**src/rtl/arb_pkg.sv**
```systemverilog
// Shared constants and FSM state type for the eight-way round-robin grant arbiter.
package arb_pkg;
  localparam int NREQ = 8;
  localparam int IDW  = 3;

  typedef enum logic {IDLE, BUSY} state_t;

  function automatic logic [NREQ-1:0] onehot(input logic [IDW-1:0] id);
    onehot = '0;
    onehot[id] = 1'b1;
  endfunction
endpackage

```
**src/rtl/lsb_prio_enc8.sv**
```systemverilog
// 8->3 lowest-set-bit priority encoder with an any-valid flag.
module lsb_prio_enc8
  import arb_pkg::*;
(
  input  logic [NREQ-1:0] i_vec,
  output logic [IDW-1:0]  o_id,
  output logic            o_vld
);
  always_comb begin
    o_id  = '0;
    o_vld = |i_vec;
    // Scan high to low so the lowest set bit is the last one written.
    for (int i = NREQ-1; i >= 0; i--)
      if (i_vec[i]) o_id = IDW'(i);
  end
endmodule

```
**src/rtl/rr_grant_arbiter8.sv**
```systemverilog
// Eight-requester arbiter: round-robin or fixed priority, registered one-hot grant,
// and a hold limit that forces a hand-off when others are waiting.
module rr_grant_arbiter8
  import arb_pkg::*;
#(
  parameter int HOLD_MAX = 16
) (
  input  logic            clk,
  input  logic            rst_n,
  input  logic            cfg_rr,
  input  logic [NREQ-1:0] req,
  output logic [NREQ-1:0] gnt,
  output logic [IDW-1:0]  gnt_id,
  output logic            gnt_vld,
  output logic            preempt
);
  localparam logic [7:0] HOLD_LIM = (HOLD_MAX == 0) ? 8'd0 : 8'(HOLD_MAX - 1);

  state_t          r_state, w_state_nxt;
  logic [IDW-1:0]  r_ptr;
  logic [7:0]      r_hcnt;
  logic [NREQ-1:0] r_gnt;
  logic [IDW-1:0]  r_gnt_id;
  logic            r_gnt_vld, r_preempt;

  logic [IDW-1:0]  w_ptr_eff, w_m_id, w_u_id, w_winner;
  logic [NREQ-1:0] w_masked;
  logic            w_m_vld, w_u_vld;
  logic            w_case_a, w_case_b, w_case_c, w_arb;

  assign w_ptr_eff = cfg_rr ? r_ptr : '0;
  assign w_masked  = req & ({NREQ{1'b1}} << w_ptr_eff);

  lsb_prio_enc8 u_enc_masked (.i_vec(w_masked), .o_id(w_m_id), .o_vld(w_m_vld));
  lsb_prio_enc8 u_enc_unmask (.i_vec(req),      .o_id(w_u_id), .o_vld(w_u_vld));

  // Unmasked fallback provides the wrap-around once everything above ptr is quiet.
  assign w_winner = w_m_vld ? w_m_id : w_u_id;

  assign w_case_a = (r_state == IDLE) && w_u_vld;
  assign w_case_b = (r_state == BUSY) && !req[r_gnt_id];
  assign w_case_c = (r_state == BUSY) && (HOLD_MAX != 0) && (r_hcnt == HOLD_LIM)
                    && |(req & ~r_gnt);
  assign w_arb    = w_case_a || w_case_b || w_case_c;

  always_ff @(posedge clk or negedge rst_n)
    if (!rst_n) r_state <= IDLE;
    else        r_state <= w_state_nxt;

  always_comb begin
    w_state_nxt = r_state;
    if (w_arb) w_state_nxt = w_u_vld ? BUSY : IDLE;
  end

  always_ff @(posedge clk or negedge rst_n) begin
    if (!rst_n) begin
      r_ptr     <= '0;
      r_hcnt    <= '0;
      r_gnt     <= '0;
      r_gnt_id  <= '0;
      r_gnt_vld <= 1'b0;
      r_preempt <= 1'b0;
    end else begin
      r_preempt <= 1'b0;
      if (w_arb && w_u_vld) begin
        r_gnt     <= onehot(w_winner);
        r_gnt_id  <= w_winner;
        r_gnt_vld <= 1'b1;
        r_hcnt    <= '0;
        r_ptr     <= w_winner + 3'd1;
        // An owner that dropped its request is a normal hand-off, not a preemption.
        r_preempt <= w_case_c && !w_case_b;
      end else if (w_arb) begin
        r_gnt     <= '0;
        r_gnt_vld <= 1'b0;
      end else if (r_state == BUSY && r_hcnt != 8'hFF) begin
        r_hcnt <= r_hcnt + 8'd1;
      end
    end
  end

  assign gnt     = r_gnt;
  assign gnt_id  = r_gnt_id;
  assign gnt_vld = r_gnt_vld;
  assign preempt = r_preempt;
endmodule

```
**config.mk**
```make
export PLATFORM = ihp-sg13g2
export DESIGN_NAME = rr_grant_arbiter8
export DESIGN_NICKNAME = d
export VERILOG_FILES = /design/src/rtl/arb_pkg.sv /design/src/rtl/lsb_prio_enc8.sv /design/src/rtl/rr_grant_arbiter8.sv
export SDC_FILE = /design/constraint.sdc
export NUM_CORES = 1
export LEC_CHECK = 0
export BUFFER_PORTS_ARGS = -buffer_cell sg13g2_buf_4
export CORE_MARGIN = 20
export CORE_UTILIZATION = 59
export DETAILED_ROUTE_END_ITERATION = 10
export PLACE_DENSITY_LB_ADDON = 0.3
export SYNTH_ARGS = -nofsm -noshare
export SYNTH_HDL_FRONTEND = slang
export SYNTH_SLANG_ARGS = --single-unit
```
**constraint.sdc**
```tcl
create_clock -name clk -period 3.3 [get_ports clk]
set_input_delay 0.33 -clock clk [delete_from_list [all_inputs] [get_ports clk]]
set_output_delay 0.33 -clock clk [all_outputs]
set_load 0.05 [all_outputs]
```
# ---- Yosys cells after proc, flatten, opt, wreduce, memory -nomap -nowiden
# Index checks and enable logic that the tools add are counted.
dict set report word_totals {
  register_bits 25
  inputBits 11
  output_inout_bits 13
  wordCells 69
}
dict set report op_classes {
  add_sub_neg 2
  order_cmp 3
  eq_ne 3
  shifts 1
  muxes 31
  bitwise 4
  n_reduce_logical 18
}
# op count
set ops {}
lappend ops {{$mux 3} 18}
lappend ops {{$mux 8} 5}
lappend ops {{$reduce_or 8->1} 3}
lappend ops {{$and 8x8->8} 2}
lappend ops {{$add 8x1->8 const B} 1}
lappend ops {{$eq 8x4->1 const B} 1}
lappend ops {{$logic_and 1x1->1} 8}
lappend ops {{$lt 3x4->1 const B} 2}
lappend ops {{$ne 8x8->1 const B} 1}
lappend ops {{$not 8->8} 1}
lappend ops {{$shl 8x3->8 const A} 1}
lappend ops {{$mux 1} 6}
lappend ops {{$reduce_bool 2->1} 2}
lappend ops {{$add 3x1->3 const B} 1}
lappend ops {{$bmux 1 s3} 1}
lappend ops {{$demux 1 s3} 1}
lappend ops {{$ge 3x1->1 const B} 1}
lappend ops {{$logic_not 1->1} 2}
lappend ops {{$logic_or 1x1->1} 2}
lappend ops {{$ne 2x1->1 const B} 1}
lappend ops {{$reduce_and 2->1} 1}
lappend ops {{$not 1->1} 1}

# ---- Logic depth before layout (Yosys ltp)
# Gate-level depths: netlist (run 1).
dict set report depth {
  word_depth 17
  depth_mapped 9
  depth_no_buf 7
}

# ---- Cells and area by module
# From an unflattened synthesis (run 1), not the netlist that was laid out.
dict set report unflattened {
  hier_cells 181
  hier_area_um2 2823.2
}
# module instances cells_per_inst area_each_um2 seq_area_each_um2
set modules_own_cells {}
lappend modules_own_cells {rr_grant_arbiter8 1 149 2514.8 1224.7}
lappend modules_own_cells {lsb_prio_enc8 2 16 154.2 0.0}

# ---- Least setup slack after synthesis (run 1)
# No wires, ideal clock.
dict set report synth_path {
  path_type {reg-to-reg}
  startpoint {register r_gnt_id[2] (netlist: gnt_id[2])}
  endpoint {register r_gnt[4] (netlist: gnt[4])}
  setup_ps 118
  t_arrival_ps 1314
  required_ps 3182
  setup_slack_ps 1867
  stages_incl_launch_ff 9
  n_path_buf 1
  period_less_slack_ps 1433
  path_cell_list {dfrbpq_1 -> mux4_1 -> nand2_1 -> nand3_1 -> nand3b_1 -> buf_8 -> nand3b_1 -> nor3_1 -> a21o_1}
}
dict set report synth_between {
  elab_chain_len 8
  elab_cells_between_ends 9
  cone_classes {3 x mux; 6 x reduce/logical}
}
# element line
set synth_rtl {}
lappend synth_rtl {{from (decl)} rr_grant_arbiter8.sv:23} ;# logic [IDW-1:0] r_gnt_id;
lappend synth_rtl {{from (signal assigned)} rr_grant_arbiter8.sv:67} ;# r_gnt_id <= w_winner;
lappend synth_rtl {{$bmux 1 s3 *} rr_grant_arbiter8.sv:41} ;# assign w_case_b = (r_state == BUSY) && !req[r_gnt_id];
lappend synth_rtl {{$mux 1 (implied by the code) *} rr_grant_arbiter8.sv:41}
lappend synth_rtl {{$logic_not 1->1 *} rr_grant_arbiter8.sv:41}
lappend synth_rtl {{$logic_and 1x1->1 *} rr_grant_arbiter8.sv:41}
lappend synth_rtl {{$logic_or 1x1->1 * (2 in a row)} rr_grant_arbiter8.sv:44} ;# assign w_arb = w_case_a || w_case_b || w_case_c;
lappend synth_rtl {{$logic_and 1x1->1} rr_grant_arbiter8.sv:65} ;# if (w_arb && w_u_vld) begin
lappend synth_rtl {{$mux 8 / $reduce_bool 2->1 (equally long branches)} n/a}
lappend synth_rtl {{to (signal assigned)} rr_grant_arbiter8.sv:66} ;# r_gnt <= onehot(w_winner);
lappend synth_rtl {{to (decl)} rr_grant_arbiter8.sv:22} ;# logic [NREQ-1:0] r_gnt;
# Mark *: on every way between the ends. The rest lies on a longest branch, timed or not. The select of a mux whose other input is x is not followed.
# A chain may end at the register's enable or synchronous reset.

# ---- Final worst setup path (run 1)
dict set report layout_path {
  startpoint {register r_ptr[0]}
  endpoint {register r_gnt[5] (netlist: gnt[5])}
}
dict set report layout_between {
  elab_chain_len 17
  elab_cells_between_ends 19
  cone_classes {2 x order compare; 1 x shift; 13 x mux; 1 x bitwise; 2 x reduce/logical}
}
# element line
set layout_rtl {}
lappend layout_rtl {{from (decl)} rr_grant_arbiter8.sv:20} ;# logic [IDW-1:0] r_ptr;
lappend layout_rtl {{from (signal assigned)} rr_grant_arbiter8.sv:70} ;# r_ptr <= w_winner + 3'd1;
lappend layout_rtl {{$mux 3 *} rr_grant_arbiter8.sv:31} ;# assign w_ptr_eff = cfg_rr ? r_ptr : '0;
lappend layout_rtl {{$shl 8x3->8 *} rr_grant_arbiter8.sv:32} ;# assign w_masked = req & ({NREQ{1'b1}} << w_ptr_eff);
lappend layout_rtl {{$and 8x8->8 *} rr_grant_arbiter8.sv:32}
lappend layout_rtl {{$mux 3 (8 in a row)} lsb_prio_enc8.sv:14} ;# if (i_vec[i]) o_id = IDW'(i);
lappend layout_rtl {{$mux 3 *} rr_grant_arbiter8.sv:38} ;# assign w_winner = w_m_vld ? w_m_id : w_u_id;
lappend layout_rtl {{$lt 3x4->1 (implied by the code) / $ge 3x1->1 (equally long branches)} arb_pkg.sv:10} ;# onehot[id] = 1'b1;
lappend layout_rtl {{$logic_and 1x1->1 (implied by the code)} arb_pkg.sv:10}
lappend layout_rtl {{$mux 1 (implied by the code)} arb_pkg.sv:10}
lappend layout_rtl {{$demux 1 s3 *} arb_pkg.sv:10}
lappend layout_rtl {{$mux 8 *} rr_grant_arbiter8.sv:65}
# Mark *: on every way between the ends. The rest lies on a longest branch, timed or not.

==> results.toml, run 1 <==
[status]
status = "complete, no violations"

[placed_design]
place_hpwl_um = 4277
io_buffers = 23
place_ws_ns = 1.579
place_congestion = 0.5277

[synth]
synthCells = 175
synthesis.nets = 186
ys_types = 31
synthXorXnorAreaFrac_pct = 2.105
syn_avg_cell_area_um2 = 15.76
synth_mux_area_share_pct = 3.421
synth-seq-area-share_pct = 44.41
ys.flop_type = "dfrbpq_1"
synthSimpleGateAreaFrac_pct = 27.30
synth_compound_area_share_pct = 18.75
synth_top_area_cell = "dfrbpq_1"
syn_area_um2 = 2758
synth_area_leaders = "dfrbpq_1, o21ai_1, a21o_1, nor2b_1, nand2_1"
yosys_warnings = 1
synth_top_area_share_pct = 44.41
synth-seq-cells = 25
synth_comb_area_leader = "simple AND/OR/NAND/NOR gates"

[grt]
grt_max_degree = 9
grt_pass1_wl_um = 8892
grt_pass1_vias = 1453
antenna_found_initial = 0
overflow = 0
grt_use_total_pct = 6.569

[sta]
clock_skew_ns = 0.006205
finalSetupTns_ns = 0
timing.final.ws_setup_ns = 1.736
rsz0062_at_grt = "false"
worstMarginPinSlew_ns = 0.2759
finalCriticalPeriod_ns = 1.564
setup_viol_count_final = 0
relSlewSlack_pct = 89.00
fmax_mhz = 639.6
final-hold-violation-count = 0
slew_violations = 0
drv_fanout = 0
layout_worst_path_cycle_share_pct = 47.38

[cells_and_area]
drive_gt1_share_pct = 16.75
antenna_cells = 0
syn_to_final_growth_pct = 13.68
fin_nets = 219
finish.utilization_pct = 71.58
regArea_um2 = 1225
fill_cells = 191
multi_input_area_um2 = 1422
layout_common_cells = "dfrbpq_1, buf_4, o21ai_1, nand2_1, nor2b_1"
final_common_cell = "dfrbpq_1"

[die]
rows = 17
tapCellCount = 0
start_util_pct = 62.97
die_h_um = 108.4
die-area_um2 = 11740
die_x_um = 108.4
num_io_pins = 24
core-area_um2 = 4380

[setup_path]
required_ns = 3.40
crit_path_end_kind = "flip-flop"
crit_path_start_kind = "flip-flop"
rr_startpoint = "r_ptr[0]"
crit_fanout = 8
crit_arrival_ns = 1.66
crit_type = "reg2reg"
critPathLaunch = "r_ptr[0]"

[pwr]
p_clk_share_pct = 8.8
vdd_drop_max_uv = 5448
p_leak_nw = 98.86
pwr_density_cell_nw_per_um2 = 356.4
combinationalPowerShare_pct = 40.1
p_seq_share_pct = 51.1
switchingPower_w = 0.0003891
p_int_w = 0.0007281
switching_share_pct = 34.83

[detailed_routing]
wl_metal2_um = 2642
viasPerCell = 6.785
wl_um = 5288
wl_metal3_um = 2312
route.detailed.drc = 0
post_drt_wl_per_cell_um = 25.30
dr.pass1.iters = 4
postRouteAntennaNets = 0
wl_metal4_um = 330
drt_iter0_drc = 116
routed-via-count = 1418

[cts]
clk_pin_slew_ns = 0.08
postCtsHoldBufs = 0
clockBufferDepth = 2
cts-resized-gates = 0
root_buffer = "buf_2"
cts_buffers = 5
clk_latency_ns = 0.21
htree_levels = 2
cts_setup_buffers = 0
cts_sinks = 25
cts_tree = "built"

[flow_run]
maxCapViolCount = 0

[min_path]
hold_class = "in2async"
[cell type report]
| type | count | area share, % |
|---|---|---|
| clock inverters | 3 | 0.5208 |
| flip-flops and latches | 25 | 39.06 |
| repair buffers | 29 | 12.04 |
| inverters | 9 | 1.563 |
| clock buffers | 5 | 1.447 |
| multi-input cells | 138 | 45.37 |
[worst paths after layout]
check	end	slack (ns)	cells after the start
max in group asynchronous	preempt	2.51	3
max	gnt[5]	1.74	8
min	gnt_id[2]	0.31	1
min in group clk	r_hcnt[2]	0.32	2
min reg2reg	r_hcnt[2]	0.32	2
max reg2reg	gnt[5]	1.74	8
[kinds of logic after synthesis]
| logic type | Yosys count |
|---|---|
| AOI/OAI and AO/OA | 48 |
| xor gates and xnor gates | 4 |
| buffers and inverters | 12 |
| DFF | 25 |
| muxes | 3 |
| and+or+nand+nor | 83 |
[through the flow]
stage	hold WS (ns)	total power, W	instances	cell area [µm²]
floorplan	0.2688	0.0009058	175	2758
finish	0.3073	0.001117	209	3135
global route	0.2855	0.001179	209	3135
CTS	0.3089	0.001116	209	3135
detailed placement	0.2985	0.001025	201	3074
global placement	0.2913	0.001009	201	3074
[critical path: stages (launching register included)]
cell      delay (ns)
dfrbpq_1        0.21
buf_1           0.16
nor2b_1         0.15
o21ai_1         0.14
a21o_1          0.16
a21o_2          0.14
nand3b_1        0.25
nor3_1          0.14
a21o_1          0.10
[synthesized netlist by cell type (3+ instances only)]
library cell and count:
nand3b_1 3, and2_1 9, nor3_1 7, nor2_1 10, or2_1 3, o21ai_1 18, nor2b_1 14, a21oi_2 3
a21o_1 11, xnor2_1 3, nand2_1 16, dfrbpq_1 25, nand3_1 7, nand4_1 3, a221oi_1 3, nand2b_1 4
inv_1 9, a21oi_1 10
[registers in the layout, indices dropped and copies added, names as in the netlist]
register  cells
gnt           8
r_hcnt        8
gnt_id        3
r_ptr         3
gnt_vld       1
preempt       1
r_state       1
[metal layers]
layer	vias to the layer above	global-route usage (%)	part of all wire [%]
Metal5	-	0	0.038
Metal2	637	16.91	50
Metal3	76	10.23	44
Metal4	2	0	6.2
Metal1	703	-	-
[power groups by stage]
stage	clock network (W)	logic [W]	registers, W
final	0.0000985	0.000448	0.000571
after global routing	0.000112	0.000489	0.000578
after CTS	0.0000993	0.000447	0.000570
after detailed placement	0	0.000446	0.000579
after global placement	0	0.000433	0.000576
after floorplan	0	0.000262	0.000643
No activity file was read; power rests on OpenSTA's default activity.
==> run 2: changes to the inputs <==
CORE_UTILIZATION = 57   (was 59)
clock period = 1.6 ns   (was 3.3 ns; I/O delays follow)
==> run 2 against run 1 <==
Worst setup slack lost 1.6 ns. Power grew 110%. Design area grew 0.81%. Non-clock buffer count grew 3. Utilization shrank 0.42 points. First-iteration DRC count grew 13%.
==> results.toml, run 2 (same netlist as run 1, synthesis figures left out) <==
[setup_path]
crit_path_end_kind = "flip-flop"
path_cells = "and2_1 -> a221oi_1 -> a21o_1 -> a21o_2 -> nand3b_1 -> nor3_1 -> a21o_1"
crit_path_start_kind = "flip-flop"
crit_fanout = 8
cp_slowest_cell = "dfrbpq_1"
cp_common_cell = "a21o_1"
crit_arrival_ns = 1.54
required_ns = 1.69
max_stage_delay_ns = 0.27
crit_type = "reg2reg"
reg2reg_depth = 7

[detailed_routing]
postRouteAntennaNets = 0
post_drt_wl_per_cell_um = 25.79
routed-via-count = 1437
drt_iter0_drc = 131
viasPerCell = 6.778
route.detailed.drc = 0
wl_um = 5467
dr.pass1.iters = 4

[cells_and_area]
drive_gt1_share_pct = 17.45
antenna_cells = 0
layout_common_cells = "dfrbpq_1, buf_4, o21ai_1, nand2_1, nor2b_1"
fin_nets = 222
fill_cells = 215
final_area_um2 = 3161
final_common_cell = "dfrbpq_1"
syn_to_final_growth_pct = 14.61

[die]
die_x_um = 109.6
rows = 17
tapCellCount = 0
die_h_um = 109.6
start_util_pct = 62.09
die-area_um2 = 12000
core-area_um2 = 4442
num_io_pins = 24

[sta]
drv_fanout = 0
rsz0062_at_grt = "false"
worstMarginPinSlew_ns = 0.2811
clock_skew_ns = 0.003478
setup_viol_count_final = 0
finalCriticalPeriod_ns = 1.452
relSlewSlack_pct = 88.79
finalSetupTns_ns = 0
fmax_mhz = 688.6
slew_violations = 0
final-hold-violation-count = 0
layout_worst_path_cycle_share_pct = 90.76
holdWs_ns = 0.1456

[grt]
grt_max_degree = 9
antenna_found_initial = 0
grt_pass1_wl_um = 8942
grt_use_total_pct = 6.540
overflow = 0
grt_pass1_vias = 1377

[cts]
cts_sinks = 25
cts-resized-gates = 0
root_buffer = "buf_2"
htree_levels = 2
cts_tree = "built"
clockBufferDepth = 2
postCtsHoldBufs = 0
clk_pin_slew_ns = 0.07
cts_setup_buffers = 0
cts_buffers = 5
clk_latency_ns = 0.20

[placed_design]
dpl_cell_area_um2 = 3083
place_congestion = 0.5295
io_buffers = 23
place_hpwl_um = 4341

[pwr]
vdd_drop_max_uv = 8167
p_leak_nw = 98.93
pwr_density_cell_nw_per_um2 = 731.7

[status]
status = "complete, no violations"

[flow_run]
maxCapViolCount = 0

[min_path]
hold_class = "in2async"
==> run 2: changes by cell type in the layout (fill, tap and decap cells not counted) <==
cell   change
buf_2      +2
buf_1      +1
==> run 2: path summary, 6_finish.rpt <==
kind | from | endpoint | slack, ns
worst max-delay path | r_ptr[1] | gnt[4] | 0.15
worst min-delay path | rst_n | r_hcnt[1] | 0.15
max in group asynchronous | rst_n | preempt | 1.01
worst max register to register | r_ptr[1] | gnt[4] | 0.15
worst min register to register | gnt[7] | gnt[7] | 0.32
min in group clk | gnt[7] | gnt[7] | 0.32
==> run 2: worst max-delay path, delay by kind of cell, from the launching register on <==
family	cells	cell delay, ns
AOI/OAI and AO/OA	4	0.55
and+or+nand+nor	3	0.52
DFF	1	0.27
==> run 2: stage by stage <==
stage / setup slack (ns) / cells / total power [W] / util (%)
3_3_place_gp: 0.1916 / 202 / 0.002088 / 69.40
4_1_cts: 0.09684 / 210 / 0.002308 / 70.79
5_1_grt: 0.06111 / 212 / 0.002440 / 71.16
6_report: 0.1479 / 212 / 0.002313 / 71.16
2_1_floorplan: 0.1671 / 175 / 0.001868 / -
3_5_place_dp: 0.1249 / 202 / 0.002120 / 69.40
==> run 2: power by group <==
part / internal [W] / total [W] / switching [W]
sequential: 0.00106 / 0.00118 / 0.000116
clock: 0.0000684 / 0.000193 / 0.000125
combinational: 0.000381 / 0.000939 / 0.000558
==> run 2: metal layers <==
metal | wire (µm) | share of wire (%) | GRT usage (%) | vias up
Metal5 | 0 | 0 | 0 | -
Metal4 | 210 | 3.8 | 0 | 0
Metal1 | - | - | - | 712
Metal2 | 2842 | 52 | 18.21 | 678
Metal3 | 2414 | 44 | 9.137 | 47
==> run 2: cell type report <==
class	count	area (µm²)	area share (%)
Clock inverter	3	16.33	0.5166
Multi-Input combinational cell	138	1422	45.01
Clock buffer	5	45.36	1.435
Timing Repair Buffer	32	402.8	12.74
Inverter	9	48.99	1.550
Sequential cell	25	1225	38.75
==> run 3: changes to the inputs <==
SYNTH_HIERARCHICAL = 1   (was not set)
==> run 3 against run 2 <==
Die area up 1.5%. Non-clock buffer count up 5. Via count up 2.6%. Register-to-register slack worse by 0.06 ns. Power up 5.6%. Largest power group unchanged.
==> results.toml, run 3 <==
[status]
status = "complete, no violations"

[cells_and_area]
fin_nets = 233
antenna_cells = 0
finish.utilization_pct = 73.73
drive_gt1_share_pct = 21.08
syn_to_final_growth_pct = 17.61
final_common_cell = "buf_4"
fill_cells = 215
layout_common_cells = "buf_4, dfrbpq_1, inv_1, o21ai_1, nor2b_1"
stdcell_count = 223

[sta]
layout_worst_path_cycle_share_pct = 94.68
final-hold-violation-count = 0
finalSetupTns_ns = 0
setup_viol_count_final = 0
drv_fanout = 0
clock_skew_ns = 0.004872
slew_violations = 0
finalCriticalPeriod_ns = 1.515
worstMarginPinSlew_ns = 0.2424
timing.final.ws_setup_ns = 0.08506
fmax_mhz = 660.1
relSlewSlack_pct = 90.33

[cts]
cts_tree = "built"
cts_sinks = 25
clk_latency_ns = 0.19
htree_levels = 2
root_buffer = "buf_4"
clk_pin_slew_ns = 0.05
clockBufferDepth = 2
cts_buffers = 5

[pwr]
switchingPower_w = 0.0008308
p_total_w = 0.002442
p_clk_share_pct = 10.7
p_int_w = 0.001611
p_seq_share_pct = 49.1
switching_share_pct = 34.02
pwr_density_cell_nw_per_um2 = 735.6
combinationalPowerShare_pct = 40.2
vdd_drop_max_uv = 5042
p_leak_nw = 93.14

[setup_path]
critPathLaunch = "r_ptr[1]"
crit_type = "reg2reg"
crit_fanout = 7
required_ns = 1.67
crit_path_end_kind = "flip-flop"
crit_path_start_kind = "flip-flop"
crit_arrival_ns = 1.59
rr_startpoint = "r_ptr[1]"

[synth]
syn_area_um2 = 2823
synthesis.nets = 192
synth-seq-area-share_pct = 43.38
yosys_warnings = 5
synth_top_area_share_pct = 43.38
synth_top_area_cell = "dfrbpq_1"
synthCells = 181
syn_avg_cell_area_um2 = 15.60
yosysMostFrequentCell = "dfrbpq_1"
synth_common_cells = "dfrbpq_1, o21ai_1, nor2b_1"
ys.flop_type = "dfrbpq_1"
synth-seq-cells = 25
synth_area_leaders = "dfrbpq_1, a21o_1, o21ai_1, mux2_1, nor2b_1"
ys_types = 28

[die]
die-area_um2 = 12180
start_util_pct = 62.69
rows = 17
core-area_um2 = 4503
die_x_um = 110.4
tapCellCount = 0
die_h_um = 110.4
num_io_pins = 24

[detailed_routing]
wl_um = 5547
drt_iter0_drc = 86
post_drt_wl_per_cell_um = 24.87
routed-via-count = 1475
top_layer = "Metal4"
postRouteAntennaNets = 0
wl_metal2_um = 2860
wl_metal4_um = 216
dr.pass1.iters = 4
route.detailed.drc = 0
viasPerCell = 6.614
wl_metal3_um = 2470

[grt]
grt_pass1_vias = 1509
grt_max_degree = 9
antenna_found_initial = 0
overflow = 0
grt_use_total_pct = 6.417
grt_pass1_wl_um = 8863

[placed_design]
place_hpwl_um = 4436
place_ws_ns = -0.01300
place_congestion = 0.4863
io_buffers = 23
dpl.cell_count = 212

[min_path]
hold_class = "in2async"

[flow_run]
maxCapViolCount = 0
run 3: worst max-delay path, cell delays in order (launching register included):
cell,delay [ns]
dfrbpq_1,0.26
a21o_1,0.14
a21oi_1,0.12
nor2_2,0.08
nor2b_2,0.13
nand2_2,0.10
mux2_1,0.18
buf_2,0.11
nor4_1,0.16
a21o_1,0.12
run 3: path summary, 6_finish.rpt:
kind	endpoint	slack, ns	cells past startpoint
worst max register to register	gnt[0]	0.09	9
worst min-delay path	gnt[7]	0.16	1
max in group asynchronous	gnt_vld	1.01	3
worst min register to register	r_hcnt[3]	0.31	2
min in group clk	r_hcnt[3]	0.31	2
worst max-delay path	gnt[0]	0.09	9
run 3: area by class of cell:
class	instances	area [µm²]	share of cell area (%)
Clock buffer	5	72.58	2.186
Clock inverter	3	16.33	0.4918
Inverter	15	81.65	2.459
Multi-Input combinational cell	138	1479	44.54
Sequential cell	25	1227	36.94
Timing Repair Buffer	37	444.5	13.39
run 3: what timing repair did:
item                                    in CTS  in global routing
endpoints found under the setup margin       0                 15
setup buffers                                0                  3
endpoints found under the hold margin        0                  0
resized for setup                            0                  6
hold buffers                                 0                  0
run 3: logic make-up (layout without fill, tap and decap cells):
family	count (synthesis)	in the layout	share of synthesized area (%)
mux	9	9	6.491
simple gates	85	85	28.79
flops	25	25	43.38
buf+inv	18	60	4.563
xor+xnor	3	3	1.542
compound gates	41	41	15.23
run 3: through the flow:
step,hold WS (ns),instance area (µm²)
finish,0.1554,3320
global route,0.1421,3320
CTS,0.1517,3286
detailed placement,0.2994,3197
global placement,0.2902,3197
floorplan,0.2570,2823
run 3: routing by layer:
| layer | track usage (%) | up-vias |
|---|---|---|
| Metal2 | 15.71 | 681 |
| Metal3 | 10.59 | 54 |
| Metal1 | - | 740 |
| Metal5 | 0 | - |
| Metal4 | 0 | 0 |
run 3: power by group through the flow:
stage / combinational, W / sequential, W / clock [W]
final: 0.000982 / 0.00120 / 0.000262
after global routing: 0.00105 / 0.00122 / 0.000290
after CTS: 0.000964 / 0.00120 / 0.000264
after detailed placement: 0.000960 / 0.00121 / 0
after global placement: 0.000930 / 0.00120 / 0
after floorplan: 0.000536 / 0.00134 / 0
